Note: the PDK is modified. The flow below ran on ASAP7 with modified .lib files, in which the cells' delays, pin capacitances and power were randomly rescaled. The results are therefore not those of the original ASAP7. The other PDK files (.lef, .gds, wire RC) are unchanged.

**src/rtl/jtag_seg_regs.sv**
```systemverilog
// jtag_seg_regs: JTAG user-chain register file for a 4-digit 7-segment display.
//
// The JTAG pins are oversampled in the clk domain. A 20-bit data register (DR)
// is shifted on drck rising edges and committed on update rising edges. The DR
// frame is {write flag, addr[2:0], data[15:0]}. Every committed update reloads
// DR with {1'b0, addr, read data}, so the next scan returns that data on tdo.
//
// Ports:
//   clk, rst_n          : system clock and asynchronous active-low reset
//   tdi_in              : serial data from the tap
//   reset_in            : test-logic-reset indication (asynchronous)
//   shift_in, update_in : JTAG shift and update (asynchronous)
//   sel_in, drck_in     : user-chain select and data clock (asynchronous)
//   tdo_out             : serial data back to the tap
//   disp_value_out      : four display nibbles
//   digit_en_out        : per-digit enable (forced low while blanked)
//   dp_out              : per-digit decimal point
//   wr_strobe_out       : one-clk pulse per accepted register write
module jtag_seg_regs #(
  parameter int SYNC_STAGES = 2
) (
  input  logic        clk,
  input  logic        rst_n,
  input  logic        tdi_in,
  input  logic        reset_in,
  input  logic        shift_in,
  input  logic        update_in,
  input  logic        sel_in,
  input  logic        drck_in,
  output logic        tdo_out,
  output logic [15:0] disp_value_out,
  output logic [3:0]  digit_en_out,
  output logic [3:0]  dp_out,
  output logic        wr_strobe_out
);

  localparam int NSYNC = 6;

  logic [NSYNC-1:0] raw_s;
  logic [NSYNC-1:0] sync_q [SYNC_STAGES];
  logic [NSYNC-1:0] sync_s;
  logic             drck_s, shift_s, upd_s, sel_s, rst_jtag_s, tdi_s;
  logic             drck_dly_q, upd_dly_q;
  logic             drck_rise_s, upd_rise_s;

  logic [19:0] dr_q, dr_d;
  logic        tdo_q, tdo_d;
  logic [15:0] disp_q, disp_d;
  logic [8:0]  ctrl_q, ctrl_d;
  logic [15:0] scan_q, scan_d;
  logic        wr_strobe_q, wr_strobe_d;
  logic [3:0]  digit_en_q, digit_en_d;
  logic [2:0]  addr_s;
  logic [15:0] rdata_s;

  assign raw_s = {tdi_in, reset_in, sel_in, update_in, shift_in, drck_in};

  // Synchronizer chains for all JTAG-side inputs.
  always_ff @(posedge clk or negedge rst_n) begin
    if (!rst_n) begin
      for (int i = 0; i < SYNC_STAGES; i++) begin
        sync_q[i] <= {NSYNC{1'b0}};
      end
    end else begin
      sync_q[0] <= raw_s;
      for (int i = 1; i < SYNC_STAGES; i++) begin
        sync_q[i] <= sync_q[i-1];
      end
    end
  end

  assign sync_s     = sync_q[SYNC_STAGES-1];
  assign drck_s     = sync_s[0];
  assign shift_s    = sync_s[1];
  assign upd_s      = sync_s[2];
  assign sel_s      = sync_s[3];
  assign rst_jtag_s = sync_s[4];
  assign tdi_s      = sync_s[5];

  // Delayed copies for rising-edge detection; they keep tracking during
  // test-logic-reset so a level held across its release is not seen as an edge.
  always_ff @(posedge clk or negedge rst_n) begin
    if (!rst_n) begin
      drck_dly_q <= 1'b0;
      upd_dly_q  <= 1'b0;
    end else begin
      drck_dly_q <= drck_s;
      upd_dly_q  <= upd_s;
    end
  end

  assign drck_rise_s = drck_s & ~drck_dly_q;
  assign upd_rise_s  = upd_s & ~upd_dly_q;
  assign addr_s      = dr_q[18:16];

  // Next-state logic: test-logic-reset beats update, update beats shift.
  always_comb begin
    dr_d        = dr_q;
    tdo_d       = tdo_q;
    disp_d      = disp_q;
    ctrl_d      = ctrl_q;
    scan_d      = scan_q;
    wr_strobe_d = 1'b0;
    rdata_s     = 16'h0000;
    if (rst_jtag_s) begin
      dr_d  = 20'h00000;
      tdo_d = 1'b0;
    end else if (upd_rise_s && sel_s) begin
      scan_d = scan_q + 16'd1;
      if (dr_q[19]) begin
        case (addr_s)
          3'd0: begin
            disp_d      = dr_q[15:0];
            wr_strobe_d = 1'b1;
          end
          3'd1: begin
            ctrl_d      = dr_q[8:0];
            wr_strobe_d = 1'b1;
          end
          default: wr_strobe_d = 1'b0;
        endcase
      end else begin
        wr_strobe_d = 1'b0;
      end
      // Read data is the value after this update's write/increment.
      case (addr_s)
        3'd0:    rdata_s = disp_d;
        3'd1:    rdata_s = {7'h00, ctrl_d};
        3'd2:    rdata_s = scan_d;
        default: rdata_s = 16'h0000;
      endcase
      dr_d = {1'b0, addr_s, rdata_s};
    end else if (drck_rise_s && sel_s && shift_s) begin
      dr_d  = {tdi_s, dr_q[19:1]};
      tdo_d = dr_q[0];
    end else begin
      dr_d  = dr_q;
      tdo_d = tdo_q;
    end
    // Computed from the next control value so the enables move with dp_out.
    if (ctrl_d[8]) begin
      digit_en_d = 4'h0;
    end else begin
      digit_en_d = ctrl_d[3:0];
    end
  end

  // State and output registers.
  always_ff @(posedge clk or negedge rst_n) begin
    if (!rst_n) begin
      dr_q        <= 20'h00000;
      tdo_q       <= 1'b0;
      disp_q      <= 16'h0000;
      ctrl_q      <= 9'h000;
      scan_q      <= 16'h0000;
      wr_strobe_q <= 1'b0;
      digit_en_q  <= 4'h0;
    end else begin
      dr_q        <= dr_d;
      tdo_q       <= tdo_d;
      disp_q      <= disp_d;
      ctrl_q      <= ctrl_d;
      scan_q      <= scan_d;
      wr_strobe_q <= wr_strobe_d;
      digit_en_q  <= digit_en_d;
    end
  end

  assign tdo_out        = tdo_q;
  assign disp_value_out = disp_q;
  assign digit_en_out   = digit_en_q;
  assign dp_out         = ctrl_q[7:4];
  assign wr_strobe_out  = wr_strobe_q;

endmodule

```
**config.mk**
```make
export PLATFORM = asap7
export DESIGN_NAME = jtag_seg_regs
export DESIGN_NICKNAME = d
export VERILOG_FILES = /design/src/rtl/jtag_seg_regs.sv
export SDC_FILE = /design/constraint.sdc
export NUM_CORES = 1
export LEC_CHECK = 0
export BUFFER_PORTS_ARGS = -buffer_cell BUFx2_ASAP7_75t_R
export CORE_MARGIN = 1
export CORE_UTILIZATION = 45
export CORNER = TC
export DETAILED_ROUTE_END_ITERATION = 10
export PLACE_DENSITY_LB_ADDON = 0.2
export SKIP_LAST_GASP = 1
export SLEW_MARGIN = 10
export SYNTH_ARGS = -nofsm -noshare
export SYNTH_HDL_FRONTEND = slang
export SYNTH_SLANG_ARGS = --single-unit
export TC_NLDM_LIB_FILES = /design/modified/asap7sc7p5t_AO_RVT_TT_nldm_211120.lib /design/modified/asap7sc7p5t_INVBUF_RVT_TT_nldm_220122.lib /design/modified/asap7sc7p5t_OA_RVT_TT_nldm_211120.lib /design/modified/asap7sc7p5t_SIMPLE_RVT_TT_nldm_211120.lib /design/modified/asap7sc7p5t_SEQ_RVT_TT_nldm_220123.lib
```
**constraint.sdc**
```tcl
# times in ps, capacitances in fF
create_clock -name clk -period 871 [get_ports clk]
set_input_delay 174.2 -clock clk [delete_from_list [all_inputs] [get_ports clk]]
set_output_delay 174.2 -clock clk [all_outputs]
set_load 2 [all_outputs]
```
**asap7_excerpts/config.mk**
```make
# Some lines of asap7/config.mk
# The design's config.mk overrides what is set with ?=.
export DONT_USE_CELLS          = *x1p*_ASAP7* *xp*_ASAP7*
export DONT_USE_CELLS          += SDF* ICG*
export IO_PLACER_H             ?= M4
export IO_PLACER_V             ?= M5
export PLACE_DENSITY ?= 0.60
export MIN_ROUTING_LAYER       ?= M2
export MIN_CLK_ROUTING_LAYER   ?= M4
export MAX_ROUTING_LAYER       ?= M7
```
**asap7_excerpts/tech.lef**
```lef
# Some lines of asap7/lef/asap7_tech_1x_201209.lef
LAYER M2
  TYPE ROUTING ;
  DIRECTION HORIZONTAL ;
  WIDTH 0.018 ;
  PITCH 0.045 0.036 ;
END M2
LAYER M3
  TYPE ROUTING ;
  DIRECTION VERTICAL ;
  PITCH 0.036 ;
  WIDTH 0.018 ;
END M3
LAYER M4
  TYPE ROUTING ;
  DIRECTION HORIZONTAL ;
  PITCH 0.048 ;
  WIDTH 0.024 ;
END M4
LAYER M5
  TYPE ROUTING ;
  DIRECTION VERTICAL ;
  PITCH 0.048 ;
  WIDTH 0.024 ;
END M5
LAYER M6
  TYPE ROUTING ;
  DIRECTION HORIZONTAL ;
  PITCH 0.064 ;
  WIDTH 0.032 ;
END M6
LAYER M7
  TYPE ROUTING ;
  DIRECTION VERTICAL ;
  PITCH 0.064 ;
  WIDTH 0.032 ;
  TYPE ROUTING ;
  DIRECTION VERTICAL ;
END M7
# Some lines of asap7/lef/asap7sc7p5t_28_R_1x_220121a.lef
SITE asap7sc7p5t
  CLASS CORE ;
  SIZE 0.054 BY 0.270 ;
END asap7sc7p5t
```
**asap7_excerpts/setRC.tcl**
```tcl
# Some lines of asap7/setRC.tcl
# Resistance in kohm and capacitance in fF, per um of wire. Final timing uses extracted values instead.
set_layer_rc -layer M2 -resistance 4.62311E-02 -capacitance 1.84542E-01
set_layer_rc -layer M3 -resistance 3.63251E-02 -capacitance 1.53955E-01
set_layer_rc -layer M4 -resistance 2.03083E-02 -capacitance 1.89434E-01
set_layer_rc -layer M5 -resistance 1.93005E-02 -capacitance 1.71593E-01
set_layer_rc -layer M6 -resistance 1.18619E-02 -capacitance 1.76146E-01
set_layer_rc -layer M7 -resistance 1.25311E-02 -capacitance 1.47030E-01
set_wire_rc -signal -resistance 3.23151E-02 -capacitance 1.73323E-01
set_wire_rc -clock -resistance 5.13971E-02 -capacitance 1.44549E-01
```
**asap7_excerpts/modified/cells.lib**
```liberty
/* Modified .lib (not the original ASAP7 values) */
/* An excerpt, not the whole library; the values are the modified ones that the flow read. Cells:
   for some kinds of gate, the type with the most instances after synthesis of the first run. Some
   cells of the worst setup path after synthesis of the first run are included. Delay tables are
   given for some arcs of that path, cut to the rows and columns near its slews and loads. Where
   several tables fit an arc's edges, the slowest sets its delay; tables that set no delay on this
   path are left out. Further tables are examples, with their first few index points only. All files
   have the units and conditions of the first. Other cells, attributes and tables are omitted. */
/* /design/modified/asap7sc7p5t_AO_RVT_TT_nldm_211120.lib (modified) */
library (asap7sc7p5t_AO_RVT_TT_nldm_211120) {
  delay_model : table_lookup;
  capacitive_load_unit (1,ff);
  leakage_power_unit : "1pW";
  time_unit : "1ps";
  voltage_unit : "1V";
  nom_voltage : 0.7;
  lu_table_template (delay_template_7x7_x1) {
    variable_1 : input_net_transition;
    variable_2 : total_output_net_capacitance;
  }
  power_lut_template (power_template_7x7_x1) {
    variable_1 : input_transition_time;
    variable_2 : total_output_net_capacitance;
  }
  cell (AO21x1_ASAP7_75t_R) {
    area : 0.08748;
    leakage_power () {
      value : 77.6531;
    }
    pin (Y) {
      direction : output;
      function : "(A1 * A2) + (B)";
      max_capacitance : 46.08;
      internal_power () {
        related_pin : "B";
        when : "(!A1 * !A2)";
        rise_power (power_template_7x7_x1) {
          index_1 ("5, 10, 20");
          index_2 ("0.72, 1.44, 2.88");
          values ( \
            "0.116233, 0.120895, 0.124712", \
            "0.111449, 0.115848, 0.119805", \
            "0.106761, 0.110469, 0.115462" \
          );
        }
      }
    }
    pin (A1) {
      direction : input;
      capacitance : 0.633868;
    }
    pin (A2) {
      direction : input;
      capacitance : 0.649823;
    }
    pin (B) {
      direction : input;
      capacitance : 0.65064;
    }
  }
  cell (AOI21x1_ASAP7_75t_R) {
    area : 0.11664;
    pin (Y) {
      direction : output;
      function : "(!A1 * !B) + (!A2 * !B)";
      max_capacitance : 23.04;
      timing () {
        related_pin : "B";
        timing_sense : negative_unate;
        timing_type : combinational;
        when : "(A1 * !A2)";
        cell_rise (delay_template_7x7_x1) {
          index_1 ("20, 40, 80");
          index_2 ("0.36, 0.72, 1.44");
          values ( \
            "18.0464, 20.5352, 24.7339", \
            "23.2359, 26.4546, 32.1434", \
            "29.953, 34.3603, 41.9295" \
          );
        }
      }
    }
    pin (A1) {
      direction : input;
      capacitance : 1.26827;
    }
    pin (A2) {
      direction : input;
      capacitance : 1.09815;
    }
    pin (B) {
      direction : input;
      capacitance : 1.29318;
    }
  }
}
/* /design/modified/asap7sc7p5t_INVBUF_RVT_TT_nldm_220122.lib (modified) */
library (asap7sc7p5t_INVBUF_RVT_TT_nldm_211120) {
  lu_table_template (delay_template_7x7_x1) {
    variable_1 : input_net_transition;
    variable_2 : total_output_net_capacitance;
  }
  cell (BUFx3_ASAP7_75t_R) {
    area : 0.08748;
    leakage_power () {
      value : 81.8544;
    }
    pin (Y) {
      direction : output;
      function : "A";
      max_capacitance : 92.16;
    }
    pin (A) {
      direction : input;
      capacitance : 0.673661;
    }
  }
  cell (BUFx6f_ASAP7_75t_R) {
    area : 0.1458;
    pin (Y) {
      direction : output;
      function : "A";
      max_capacitance : 184.32;
      timing () {
        related_pin : "A";
        timing_sense : positive_unate;
        timing_type : combinational;
        cell_fall (delay_template_7x7_x1) {
          index_1 ("20, 40, 80");
          index_2 ("2.88, 5.76");
          values ( \
            "35.2923, 38.975", \
            "45.2743, 49.1398", \
            "59.0603, 63.2681" \
          );
        }
      }
    }
    pin (A) {
      direction : input;
      capacitance : 1.28707;
    }
  }
  cell (INVx1_ASAP7_75t_R) {
    area : 0.04374;
    leakage_power () {
      value : 23.0215;
    }
    pin (Y) {
      direction : output;
      function : "!A";
      max_capacitance : 46.08;
      timing () {
        related_pin : "A";
        timing_sense : negative_unate;
        timing_type : combinational;
        cell_rise (delay_template_7x7_x1) {
          index_1 ("5, 10, 20");
          index_2 ("0.72, 1.44, 2.88");
          values ( \
            "7.39065, 10.5301, 16.6658", \
            "9.30832, 12.429, 18.5248", \
            "12.4047, 16.3374, 22.6461" \
          );
        }
      }
    }
    pin (A) {
      direction : input;
      capacitance : 0.588932;
    }
  }
}
/* /design/modified/asap7sc7p5t_OA_RVT_TT_nldm_211120.lib (modified) */
library (asap7sc7p5t_OA_RVT_TT_nldm_211120) {
  lu_table_template (delay_template_7x7_x1) {
    variable_1 : input_net_transition;
    variable_2 : total_output_net_capacitance;
  }
  power_lut_template (power_template_7x7_x1) {
    variable_1 : input_transition_time;
    variable_2 : total_output_net_capacitance;
  }
  cell (OA211x2_ASAP7_75t_R) {
    area : 0.11664;
    pin (Y) {
      direction : output;
      function : "(A1 * B * C) + (A2 * B * C)";
      max_capacitance : 92.16;
      timing () {
        related_pin : "A2";
        timing_sense : positive_unate;
        timing_type : combinational;
        cell_fall (delay_template_7x7_x1) {
          index_1 ("10, 20, 40");
          index_2 ("1.44, 2.88");
          values ( \
            "50.3171, 56.3738", \
            "54.7641, 60.814", \
            "64.9546, 70.9296" \
          );
        }
      }
    }
    pin (A1) {
      direction : input;
      capacitance : 0.444164;
    }
    pin (A2) {
      direction : input;
      capacitance : 0.470386;
    }
    pin (B) {
      direction : input;
      capacitance : 0.358369;
    }
    pin (C) {
      direction : input;
      capacitance : 0.368053;
    }
  }
  cell (OA21x2_ASAP7_75t_R) {
    area : 0.10206;
    leakage_power () {
      value : 103.137;
    }
    pin (Y) {
      direction : output;
      function : "(A1 * B) + (A2 * B)";
      max_capacitance : 92.16;
      internal_power () {
        related_pin : "B";
        when : "(!A1 * A2)";
        rise_power (power_template_7x7_x1) {
          index_1 ("5, 10, 20");
          index_2 ("1.44, 2.88, 5.76");
          values ( \
            "0.106412, 0.111554, 0.116771", \
            "0.104143, 0.109131, 0.114481", \
            "0.10158, 0.103888, 0.1097" \
          );
        }
      }
    }
    pin (A1) {
      direction : input;
      capacitance : 0.504762;
    }
    pin (A2) {
      direction : input;
      capacitance : 0.532251;
    }
    pin (B) {
      direction : input;
      capacitance : 0.521115;
    }
  }
}
/* /design/modified/asap7sc7p5t_SIMPLE_RVT_TT_nldm_211120.lib (modified) */
library (asap7sc7p5t_SIMPLE_RVT_TT_nldm_211120) {
  lu_table_template (delay_template_7x7_x1) {
    variable_1 : input_net_transition;
    variable_2 : total_output_net_capacitance;
  }
  cell (AND2x2_ASAP7_75t_R) {
    area : 0.08748;
    leakage_power () {
      value : 68.9016;
    }
    pin (Y) {
      direction : output;
      function : "(A * B)";
      max_capacitance : 92.16;
      timing () {
        related_pin : "A";
        timing_sense : positive_unate;
        timing_type : combinational;
        cell_rise (delay_template_7x7_x1) {
          index_1 ("5, 10");
          index_2 ("1.44, 2.88");
          values ( \
            "22.7611, 26.9582", \
            "24.1799, 28.3643" \
          );
        }
      }
    }
    pin (A) {
      direction : input;
      capacitance : 0.560658;
    }
    pin (B) {
      direction : input;
      capacitance : 0.610534;
    }
  }
  cell (NAND2x1_ASAP7_75t_R) {
    area : 0.08748;
    leakage_power () {
      value : 53.8289;
    }
    pin (Y) {
      direction : output;
      function : "(!A) + (!B)";
      max_capacitance : 46.08;
      timing () {
        related_pin : "A";
        timing_sense : negative_unate;
        timing_type : combinational;
        cell_rise (delay_template_7x7_x1) {
          index_1 ("5, 10, 20");
          index_2 ("0.72, 1.44");
          values ( \
            "9.13185, 11.7403", \
            "10.6414, 13.3355", \
            "13.8606, 16.504" \
          );
        }
      }
    }
    pin (A) {
      direction : input;
      capacitance : 0.821852;
    }
    pin (B) {
      direction : input;
      capacitance : 0.821975;
    }
  }
  cell (NOR2x1_ASAP7_75t_R) {
    area : 0.08748;
    leakage_power () {
      value : 33.6457;
    }
    pin (Y) {
      direction : output;
      function : "(!A * !B)";
      max_capacitance : 46.08;
      timing () {
        related_pin : "A";
        timing_sense : negative_unate;
        timing_type : combinational;
        cell_rise (delay_template_7x7_x1) {
          index_1 ("5, 10, 20");
          index_2 ("0.72, 1.44, 2.88");
          values ( \
            "10.8255, 14.098, 20.545", \
            "12.5793, 15.8777, 22.3581", \
            "15.3639, 19.0341, 25.5493" \
          );
        }
      }
    }
    pin (A) {
      direction : input;
      capacitance : 0.821115;
    }
    pin (B) {
      direction : input;
      capacitance : 0.834088;
    }
  }
  cell (OR3x1_ASAP7_75t_R) {
    area : 0.08748;
    leakage_power () {
      value : 43.4661;
    }
    pin (Y) {
      direction : output;
      function : "(A) + (B) + (C)";
      max_capacitance : 46.08;
    }
    pin (A) {
      direction : input;
      capacitance : 0.591509;
    }
    pin (B) {
      direction : input;
      capacitance : 0.553062;
    }
    pin (C) {
      direction : input;
      capacitance : 0.553348;
    }
  }
  cell (OR4x2_ASAP7_75t_R) {
    area : 0.11664;
    pin (Y) {
      direction : output;
      function : "(A) + (B) + (C) + (D)";
      max_capacitance : 92.16;
      timing () {
        related_pin : "D";
        timing_sense : positive_unate;
        timing_type : combinational;
        cell_fall (delay_template_7x7_x1) {
          index_1 ("20, 40, 80");
          index_2 ("1.44, 2.88, 5.76");
          values ( \
            "47.8627, 52.5178, 59.8674", \
            "51.1916, 55.8588, 63.1839", \
            "56.7273, 61.4828, 68.9329" \
          );
        }
      }
    }
    pin (A) {
      direction : input;
      capacitance : 0.594252;
    }
    pin (B) {
      direction : input;
      capacitance : 0.551577;
    }
    pin (C) {
      direction : input;
      capacitance : 0.548324;
    }
    pin (D) {
      direction : input;
      capacitance : 0.565738;
    }
  }
  cell (TIEHIx1_ASAP7_75t_R) {
    area : 0.04374;
    leakage_power () {
      value : 0.385807;
    }
    pin (H) {
      direction : output;
      function : "1";
    }
  }
  cell (XNOR2x1_ASAP7_75t_R) {
    area : 0.17496;
    pin (Y) {
      direction : output;
      function : "(A * B) + (!A * !B)";
      max_capacitance : 46.08;
      timing () {
        related_pin : "B";
        timing_sense : positive_unate;
        timing_type : combinational;
        when : "A";
        cell_fall (delay_template_7x7_x1) {
          index_1 ("20, 40");
          index_2 ("0.72, 1.44");
          values ( \
            "35.1788, 38.9369", \
            "44.1685, 47.9959" \
          );
        }
      }
    }
    pin (A) {
      direction : input;
      capacitance : 1.7171;
    }
    pin (B) {
      direction : input;
      capacitance : 1.71348;
    }
  }
  cell (XOR2x2_ASAP7_75t_R) {
    area : 0.16038;
    leakage_power () {
      value : 153.149;
    }
    pin (Y) {
      direction : output;
      function : "(A * !B) + (!A * B)";
      max_capacitance : 92.16;
    }
    pin (A) {
      direction : input;
      capacitance : 1.04055;
    }
    pin (B) {
      direction : input;
      capacitance : 1.0984;
    }
  }
}
/* /design/modified/asap7sc7p5t_SEQ_RVT_TT_nldm_220123.lib (modified) */
library (asap7sc7p5t_SEQ_RVT_TT_nldm_220123) {
  lu_table_template (delay_template_7x7) {
    variable_1 : input_net_transition;
    variable_2 : total_output_net_capacitance;
  }
  power_lut_template (passive_power_template_7x1) {
    variable_1 : input_transition_time;
  }
  cell (DFFASRHQNx1_ASAP7_75t_R) {
    area : 0.37908;
    leakage_power () {
      value : 141.392;
    }
    pin (QN) {
      direction : output;
      function : "IQN";
      max_capacitance : 46.08;
      timing () {
        related_pin : "CLK";
        timing_sense : non_unate;
        timing_type : rising_edge;
        cell_fall (delay_template_7x7) {
          index_1 ("5, 10");
          index_2 ("0.72, 1.44, 2.88");
          values ( \
            "58.5943, 65.109, 75.282", \
            "60.5111, 67.0408, 77.2188" \
          );
        }
      }
    }
    pin (CLK) {
      direction : input;
      capacitance : 0.407351;
      internal_power () {
        when : "(!D * !RESETN * !SETN * !QN)";
        rise_power (passive_power_template_7x1) {
          index_1 ("5, 10");
          values ( \
            "0.18424, 0.182235" \
          );
        }
      }
    }
    pin (D) {
      direction : input;
      capacitance : 0.494278;
    }
    pin (RESETN) {
      direction : input;
      capacitance : 0.651015;
    }
    pin (SETN) {
      direction : input;
      capacitance : 0.949916;
    }
    ff (IQN,IQNN) {
      clear : "!SETN";
      clocked_on : "CLK";
      next_state : "!D";
      preset : "!RESETN";
    }
  }
}
```
Results with the modified .lib:
After elaboration in Yosys (flattened, before gate mapping) --
Cells that the tools add are included.
Word-level totals: logic and storage cells 49, input bits 8, bits in registers 81, output and inout port bits 26
Cells by class: bitwise operators 5, add/subtract/negate cells 1, mux-type cells 18, reduce and logical (&&, ||, !) cells 9, eq/ne operators 3
Operators with widths (number):
- $mux W20 | 3
- $pmux W16 S3 | 1
- $mux W9 | 4
- $mux W16 | 2
- $add A16 B1 Y16 const B | 1
- $mux W1 | 7
- $mux W4 | 1
- $reduce_and A2 Y1 | 2
- $eq A3 B1 Y1 const B | 1
- $eq A3 B2 Y1 const B | 1
- $logic_and A1 B1 Y1 | 3
- $logic_not A3 Y1 | 1
- $not A1 Y1 | 3
- $reduce_bool A3 Y1 | 1
- $and A1 B1 Y1 | 2
- $ne A2 B2 Y1 const B | 1
- $reduce_bool A2 Y1 | 1
- $reduce_or A2 Y1 | 1

Longest topological paths before layout --
Gate-level depths: netlist of the first run.
depth in word-level cells 7, depth in mapped cells 8, depth with buffers taken out 5

Worst setup path before layout of the first run --
No wires, ideal clock.
path kind register -> register, from register scan_q[0], to register dr_q[10], arrival 334.7 ps, library setup time 29.6 ps, setup slack 506.7 ps, period minus slack after synthesis 364.3 ps, required time 841.4 ps, stages on the path, launching flop included 7, cell sequence DFFASRHQNx1 BUFx6f OR5x1 OR4x2 XNOR2x1 OA211x2 AOI21x1
Between the ends: cells in the longest elaborated chain, start to end 4
Ends and longest elaborated chain:
- start, declared | line 50 | logic [15:0] scan_q, scan_d;
- start signal, assigned | line 163 | scan_q <= scan_d;
- $add A16 B1 Y16 | line 109 | scan_d = scan_q + 16'd1;
- $pmux W16 S3 | line 126 | case (addr_s)
- $mux W20 | line 108 | end else if (upd_rise_s && sel_s) begin
- $mux W20 | line 105 | if (rst_jtag_s) begin
- end signal, assigned | line 159 | dr_q <= dr_d;
- end, declared | line 46 | logic [19:0] dr_q, dr_d;
Every way passes these cells. The select of a mux whose other input is x is not followed. A chain may end at the register's enable or synchronous reset.

Final worst setup path of the first run --
from register sync_q, in the netlist sync_s[3], to register dr_q[2]
Between the ends: cells in the longest elaborated chain, start to end 3
Ends and longest elaborated chain:
- start, declared | line 40 | logic [NSYNC-1:0] sync_q [SYNC_STAGES];
- start signal, assigned by index | line 62 | sync_q[i] <= {NSYNC{1'b0}};
- start signal, assigned by index | line 67 | sync_q[i] <= sync_q[i-1];
- $logic_and A1 B1 Y1 (on tied branches) | line 108, 133
- $mux W20 or $logic_and A1 B1 Y1 (tied branches) | line 108, 133
- $mux W20 or $reduce_bool A3 Y1 (tied branches)
Several ways; a longest one is shown, not always the timed one. The select of a mux whose other input is x is not followed.

Cells and area after synthesis of the first run, for the excerpt's cell types --
Instances and area:
- DFFASRHQNx1 | number 81, area 30.705 µm²
- INVx1 | number 53, area 2.318 µm²
- AO21x1 | number 31, area 2.712 µm²
- OA21x2 | number 28, area 2.858 µm²
- NAND2x1 | number 28, area 2.449 µm²
- AND2x2 | number 22, area 1.925 µm²
- OR3x1 | number 19, area 1.662 µm²
- NOR2x1 | number 17, area 1.487 µm²
- BUFx3 | number 12, area 1.050 µm²
- AOI21x1 | number 11, area 1.283 µm²
- XOR2x2 | number 10, area 1.604 µm²
- OA211x2 | number 8, area 0.933 µm²
- BUFx6f | number 3, area 0.437 µm²
- XNOR2x1 | number 2, area 0.350 µm²
- OR4x2 | number 1, area 0.117 µm²
- TIEHIx1 | number 1, area 0.044 µm²
- types not in the excerpt (22) | number 96, area 11.081 µm²
- total | number 423, area 63.015 µm²

Cell delays on the worst setup path before layout of the first run --
No wires, ideal clock.
Launch: path kind register -> register, clock arrival at the launching flip-flop 0.0 ps
Arc by arc:
- DFFASRHQNx1 | timing arc CLK -> QN, edges rise -> fall, input slew 0.0 ps, fanout 1, load 1.29 fF, cell delay 61.8 ps, output arrival 61.8 ps
- BUFx6f | timing arc A -> Y, edges fall -> fall, input slew 29.5 ps, fanout 8, load 5.57 fF, cell delay 43.6 ps, output arrival 105.4 ps
- OR5x1 | timing arc E -> Y, edges fall -> fall, input slew 19.3 ps, fanout 5, load 3.09 fF, cell delay 60.3 ps, output arrival 165.7 ps
- OR4x2 | timing arc D -> Y, edges fall -> fall, input slew 33.0 ps, fanout 4, load 3.65 fF, cell delay 56.7 ps, output arrival 222.4 ps
- XNOR2x1 | timing arc B -> Y, edges fall -> fall, input slew 25.5 ps, fanout 1, load 0.47 fF, cell delay 36.3 ps, output arrival 258.7 ps
- OA211x2 | timing arc A2 -> Y, edges fall -> fall, input slew 23.9 ps, fanout 1, load 1.29 fF, cell delay 56.1 ps, output arrival 314.9 ps
- AOI21x1 | timing arc B -> Y, edges fall -> rise, input slew 23.1 ps, fanout 1, load 0.49 fF, cell delay 19.8 ps, output arrival 334.7 ps
End of the path: arrival 334.7 ps, required time 841.4 ps, setup slack 506.7 ps

Results with the modified .lib:
==> results.cfg, run 1 <==
[routing]
dr_wl_m3_um = 556
wirelength_um = 1180
via_per_inst = 6.70
detail_route.first_pass.iterations = 4
wl_m2_um = 478
antenna_left = 0
drtIter0Drc = 135
vias = 4084
route.detailed.drc = 0
wl_per_cell_um = 1.93
m4_length_um = 117

[worst_setup_path]
worst_setup_path_start_kind = flop
cp_top_family = simple AND/OR/NAND/NOR gates
cp_max_fo = 19
cpPeakStageDelay_ps = 142
crit_buf_inv = 1
crit_type = reg2reg
cp.arrival_ps = 618
crit_chain = INVx2, AND4x1, NOR2x1, AO221x1, OA33x2
reg2regPathDepth = 5
worst_path_max_delay_cell = NOR2x1
cp_num_cells = 5
worstPathRequired_ps = 980
ff2ff_setup_slack_ps = 362
r2r_end = dr_q[2]$_DFFE_PN0P_
r2r-start = sync_s[3]$_DFF_PN0_
end_kind = flop

[clocking]
cts.clk_slew.worst_paths_ps = 36
cts_root_buf = BUFx4
hold_buffers = 0
clock-sinks = 81
post-cts-setup-buffer-count = 0
cts_tree = done
cts_resized = 0
cts_buffer_depth = 2
clock_latency_ps = 115
cts_made_buffers = 9
htreeDepth = 3

[power_and_ir_drop]
swShare_pct = 38.9
p_seq_share_pct = 41.9
internal-power_mw = 0.0976
power.leakage_nw = 25.6
power_frac_comb_pct = 20.2
power_frac_clock_pct = 37.9
finalPower_mw = 0.160
irDropWorstVdd_uv = 857
p_sw_mw = 0.0622
powerDensity_mw_per_mm2 = 2260

[yosys]
synth_top_area_share_pct = 48.7
synthAdderAreaFrac_pct = 0
ys_seq_area_share_pct = 48.7
yosysWarnings = 1
synth_area_um2 = 63.0
synthXorXnorAreaFrac_pct = 4.37
ys_ff_latch = 81
syn_inst = 423
synth_area_leaders = DFFASRHQNx1 49%, OA21x2 4.5%, AO21x1 4.3%, NAND2x1 3.9%, INVx1 3.7%
syn_area_per_cell_um2 = 0.149
synth_cell_type_count = 38
synth-simple-area-share_pct = 18.9
synth_compound_gate_area_share_pct = 20.0
yosysTopAreaCell = DFFASRHQNx1
synth_comb_area_leader = compound AO/OA/AOI/OAI gates

[floorplanning]
io_pins = 34
rows = 43
dieWidth_um = 13.8
die-area_um2 = 191
start_util_pct = 46.1
core_area_um2 = 137
die_y_um = 13.8

[outcome]
status = finished clean

[cells_and_area]
syn_to_final_growth_pct = 12.2
utilization_pct = 51.7
antennaDiodeCount = 0
design_area_um2 = 70.7
drive_gt1_share_pct = 27.3
layout.nets = 529
layout_common_cells = 81 x DFFASRHQNx1, 81 x TIEHIx1, 53 x INVx1, 32 x BUFx2, 31 x AO21x1

[min_path]
min_to = sync_s[3]$_DFF_PN0_
hold_start = sync_q[9]$_DFF_PN0_
min_path_cells = 1
min_path_type = reg2reg

[sta]
post-route-period-util_pct = 58.4
period_needed_ps = 509
rsz0062_at_grt = false
finalHoldViolations = 0
tightest_slew_ps = 215
finalSetupViolations = 0
tns_ps = 0
worst_hold_slack_ps = 48.5
fin_skew_ps = 7.96
fmax_mhz = 1960
drv_slew = 0
slew-limit-headroom_pct = 32.8

[global_routing]
grt_start_max_net_pins = 44
grt_util_all_layers_pct = 7.94
gr-total-overflow = 0
grt_pass1_wl_um = 1940
grt_pass1_vias = 3770

[run]
maxCapViolCount = 0

[placed_design]
io_buffers = 33
place.gp.congestion = 0.569
hpwl_um = 863
place_area_um2 = 69.1
## stage by stage
stage / cells / setup WS (ps)
final: 610 / 362
after floorplan: 503 / 507
after global routing: 610 / 349
after global placement: 596 / 383
after detailed placement: 596 / 377
after CTS: 610 / 370
## routing by layer
metal  vias to the layer above  track usage (%)  part of all wire (%)
M7                           -                0                     0
M3                         253             14.6                    47
M5                           0             2.17                   2.4
M6                           0                0                     0
M4                          30             2.76                   9.9
M1                        1541                -                     -
M2                        2260             19.7                    41
## registers in the layout, indices dropped and copies added, names as in the netlist
name	flops
dr_q	20
disp_value_out	16
scan_q	16
ctrl_q	9
sync_q	6
sync_s	6
digit_en_out	4
drck_dly_q	1
tdo_out	1
upd_dly_q	1
wr_strobe_out	1
## cells by family (layout without fill, tap and decap cells)
family          count (synthesis)  after routing
simple gates                  130            130
compound gates                111            111
buf+inv                        83            104
flops                          81             81
xor+xnor                       17             17
other cells                     1             81
## how the worst max path moves through the flow
stage	startpoint	endpoint	slack, ps
3_5_place_dp	sync_s[3]$_DFF_PN0_	dr_q[2]$_DFFE_PN0P_	377
2_1_floorplan	scan_q[0]$_DFFE_PN0P_	dr_q[10]$_DFFE_PN0P_	507
3_3_place_gp	sync_s[3]$_DFF_PN0_	dr_q[3]$_DFFE_PN0P_	383
4_1_cts	sync_s[3]$_DFF_PN0_	dr_q[2]$_DFFE_PN0P_	370
5_1_grt	sync_s[3]$_DFF_PN0_	dr_q[3]$_DFFE_PN0P_	349
6_report	sync_s[3]$_DFF_PN0_	dr_q[2]$_DFFE_PN0P_	362
## synthesized netlist by cell type, drive strengths merged
library cell	number
BUF	28
OA21	28
NAND2	28
AND2	22
OA222	4
AO32	1
TIEHI	1
OA211	8
OR3	20
AO31	1
AO21	31
XNOR2	7
OA22	2
AO221	4
OR5	4
OR2	4
DFFASRHQN	81
OA33	5
NAND3	1
AND4	3
NOR2	18
AOI21	11
NOR3	2
AOI22	7
OR4	6
AND3	22
OAI21	7
AOI211	2
INV	55
XOR2	10
## area by class of cell
type                            count  area (um2)
Fill cell                         754        66.0
Sequential cell                    81        30.7
Multi-Input combinational cell    258        27.3
Tie cell                           81        3.54
Timing Repair Buffer               35        2.60
Tap cell                           86        2.51
Inverter                           55        2.43
Clock buffer                       13        1.53
Clock inverter                      1      0.0729
## worst register-to-register path: stages, from the launching register on
cell	delay (ps)
DFFASRHQNx1	88
INVx2	23
AND4x1	107
NOR2x1	144
AO221x1	86
OA33x2	57
## power by group through the flow
stage / sequential, mW / clock (mW) / combinational, mW
3_5_place_dp: 0.0688 / 0 / 0.0321
2_1_floorplan: 0.0655 / 0 / 0.0295
5_1_grt: 0.0678 / 0.0654 / 0.0343
4_1_cts: 0.0670 / 0.0621 / 0.0322
6_report: 0.0670 / 0.0606 / 0.0322
3_3_place_gp: 0.0689 / 0 / 0.0319
Note: power is estimated with default switching activity, not from simulation.
==> run 2, diff against run 1 <==
--- a/config.mk
+++ b/config.mk
@@ -5,6 +5,7 @@
 export SDC_FILE = /design/constraint.sdc
 export NUM_CORES = 1
 export LEC_CHECK = 0
+export ABC_AREA = 1
 export BUFFER_PORTS_ARGS = -buffer_cell BUFx2_ASAP7_75t_R
 export CORE_MARGIN = 1
 export CORE_UTILIZATION = 45
==> constraint.sdc (replaced) <==
# times in ps, capacitances in fF
create_clock -name clk -period 430 [get_ports clk]
set_input_delay 86 -clock clk [delete_from_list [all_inputs] [get_ports clk]]
set_output_delay 86 -clock clk [all_outputs]
set_load 2 [all_outputs]
Results with the modified .lib:
==> run 2 against run 1 <==
  * Via count grew 19%
  * Sequential power is 130% higher
  * Sequential cell count stayed put
  * Global-route usage hardly changed
  * First-iteration DRC count down 48%
  * Area after synthesis grew 20%
  * Non-clock buffer count increased by 17
  * Final area rose by 21%
  * Register-to-register slack got worse by 330 ps
==> results.cfg, run 2 <==
[outcome]
status = finished clean

[worst_setup_path]
crit_type = reg2reg
crit_chain = NAND3x2, INVx3, AO21x1, AO21x1
cp.arrival_ps = 516
worstPathRequired_ps = 544
worst_setup_path_start_kind = flop
worst_path_max_delay_cell = DFFASRHQNx1
end_kind = flop
reg2regPathDepth = 4
r2r_end = tdo_out$_DFFE_PN0P_
crit_top_cell = AO21x1
r2r-start = sync_s[4]$_DFF_PN0_
cpPeakStageDelay_ps = 109
ff2ff_setup_slack_ps = 28
cp_max_fo = 46

[sta]
post-route-period-util_pct = 93.6
tightest_slew_ps = 181
worst_hold_slack_ps = 21.2
rsz0062_at_grt = false
slew-limit-headroom_pct = 43.4
fin_skew_ps = 8.95
period_needed_ps = 402
finalHoldViolations = 0
tns_ps = 0
fmax_mhz = 2480
drv_slew = 0
finalSetupViolations = 0

[cells_and_area]
layout_common_cells = 149 x NAND2x1, 98 x INVx1, 81 x DFFASRHQNx1, 81 x TIEHIx1, 58 x NAND3x1
largest_reg_flops = 20
drive_gt1_share_pct = 17.0
syn_to_final_growth_pct = 13.3
regMostFlops = dr_q
design_area_um2 = 85.7
layout_commonest_cell = NAND2x1
antennaDiodeCount = 0
layout.nets = 698

[global_routing]
grt_pass1_vias = 4680
grt_pass1_wl_um = 2270
grt_start_max_net_pins = 47
gr-total-overflow = 0
grt_util_all_layers_pct = 7.92

[placed_design]
place.gp.congestion = 0.573
hpwl_um = 1030
place_area_um2 = 82.5
io_buffers = 33

[power_and_ir_drop]
p_sw_mw = 0.182
irDropWorstVdd_uv = 1730
power.leakage_nw = 29.0
powerDensity_mw_per_mm2 = 4980
power_frac_comb_pct = 28.8
swShare_pct = 42.7
finalPower_mw = 0.427
p_seq_share_pct = 36.3
power_frac_clock_pct = 34.9
internal-power_mw = 0.245

[yosys]
synth_cell_type_count = 27
async_reset_ff_share_pct = 100
synth_area_um2 = 75.6
synthFlopType = DFFASRHQNx1
ys_ff_latch = 81
synth_area_leaders = DFFASRHQNx1 41%, NAND2x1 17%, NAND3x1 12%, INVx1 5.7%, NOR2x1 4.5%
yosysTopAreaCell = DFFASRHQNx1
ys_seq_area_share_pct = 40.6
synth_top_area_share_pct = 40.6
syn_area_per_cell_um2 = 0.133
yosysWarnings = 1
yosys.cell_count.top_type = NAND2x1
syn_inst = 570
synth_common_cells = 149 x NAND2x1, 99 x INVx1, 81 x DFFASRHQNx1, 58 x NAND3x1, 39 x NOR2x1

[run]
maxCapViolCount = 0

[clocking]
cts_buffer_depth = 2
htreeDepth = 3
cts.clk_slew.worst_paths_ps = 45
cts_root_buf = BUFx4
clock-sinks = 81
post-cts-setup-buffer-count = 0
cts_tree = done
cts_made_buffers = 9
clock_latency_ps = 118

[routing]
route.detailed.drc = 0
wl_per_cell_um = 1.78
detail_route.first_pass.iterations = 3
vias = 4849
drtIter0Drc = 70
via_per_inst = 6.15
wirelength_um = 1400
antenna_left = 0

[floorplanning]
start_util_pct = 46.2
dieWidth_um = 15.0
io_pins = 34
die-area_um2 = 224
die_y_um = 15.0
rows = 47
core_area_um2 = 164

[min_path]
min_path_type = in2async
run 2: cell types whose count changed after synthesis, sizes merged, moves of 8 or more:
cell   before  now
NOR2       18   42
NAND2      28  154
OA211       8    0
INV        55  104
NAND3       1   59
OA21       28   16
XOR2       10    2
AND3       22    0
OR3        20   12
run 2: worst max path at each step:
| stage | from | to |
|---|---|---|
| global placement | dr_q[17]$_DFFE_PN0P_ | disp_value_out[15]$_DFFE_PN0P_ |
| CTS | dr_q[17]$_DFFE_PN0P_ | disp_value_out[15]$_DFFE_PN0P_ |
| global route | sync_s[4]$_DFF_PN0_ | dr_q[1]$_DFFE_PN0P_ |
| finish | sync_s[4]$_DFF_PN0_ | tdo_out$_DFFE_PN0P_ |
| detailed placement | dr_q[17]$_DFFE_PN0P_ | disp_value_out[15]$_DFFE_PN0P_ |
| floorplan | dr_q[17]$_DFFE_PN0P_ | disp_value_out[6]$_DFFE_PN0P_ |
run 2: what timing repair did:
| action | 4_1_cts | 5_1_grt |
|---|---|---|
| resized for setup | 0 | 1 |
| endpoints found under the setup margin | 0 | 2 |
| hold buffers | 13 | 0 |
| hold endpoints to repair | 18 | 0 |
run 2: layout make-up:
cell class | count | area (um2)
multi-input cells | 361 | 37.8
tie cells | 81 | 3.54
clock buffers | 11 | 1.56
fillers | 864 | 78.0
flip-flops and latches | 81 | 30.7
clock inverters | 5 | 0.714
inverters | 104 | 4.65
repair buffers | 52 | 4.01
well taps | 94 | 2.74
run 2: stage by stage:
stage / util (%) / setup slack, ps / cells
after floorplan: - / 107 / 650
after detailed placement: 50.4 / 22.7 / 760
after global placement: 50.4 / 34.9 / 760
after CTS: 52.3 / 15.5 / 789
final: 52.3 / 27.6 / 789
after global routing: 52.3 / 14.5 / 789
run 2: logic make-up after synthesis:
group / synth area share [%]
simple gates: 40.0
flops: 40.6
other cells: 0.0578
compound gates: 9.54
xor+xnor: 0.424
buf+inv: 9.37
run 2: per-layer routing:
layer	wire (um)	track usage, %	vias up
M1	-	-	1895
M3	726	16.4	191
M5	34	2.40	0
M7	0	0	-
M6	0	0	0
M4	84	1.69	34
M2	556	18.0	2729
run 2: power by group through the flow:
stage	clock network [mW]	registers, mW	logic, mW
finish	0.149	0.155	0.123
global route	0.159	0.157	0.131
CTS	0.153	0.155	0.124
detailed placement	0	0.159	0.121
global placement	0	0.159	0.120
floorplan	0	0.155	0.100
run 2: critical path, delay by kind of cell, from the launching register on:
kind / cells / cell delay, ps
compound gates: 2 / 113
flops: 1 / 109
buf+inv: 1 / 89
simple gates: 1 / 70
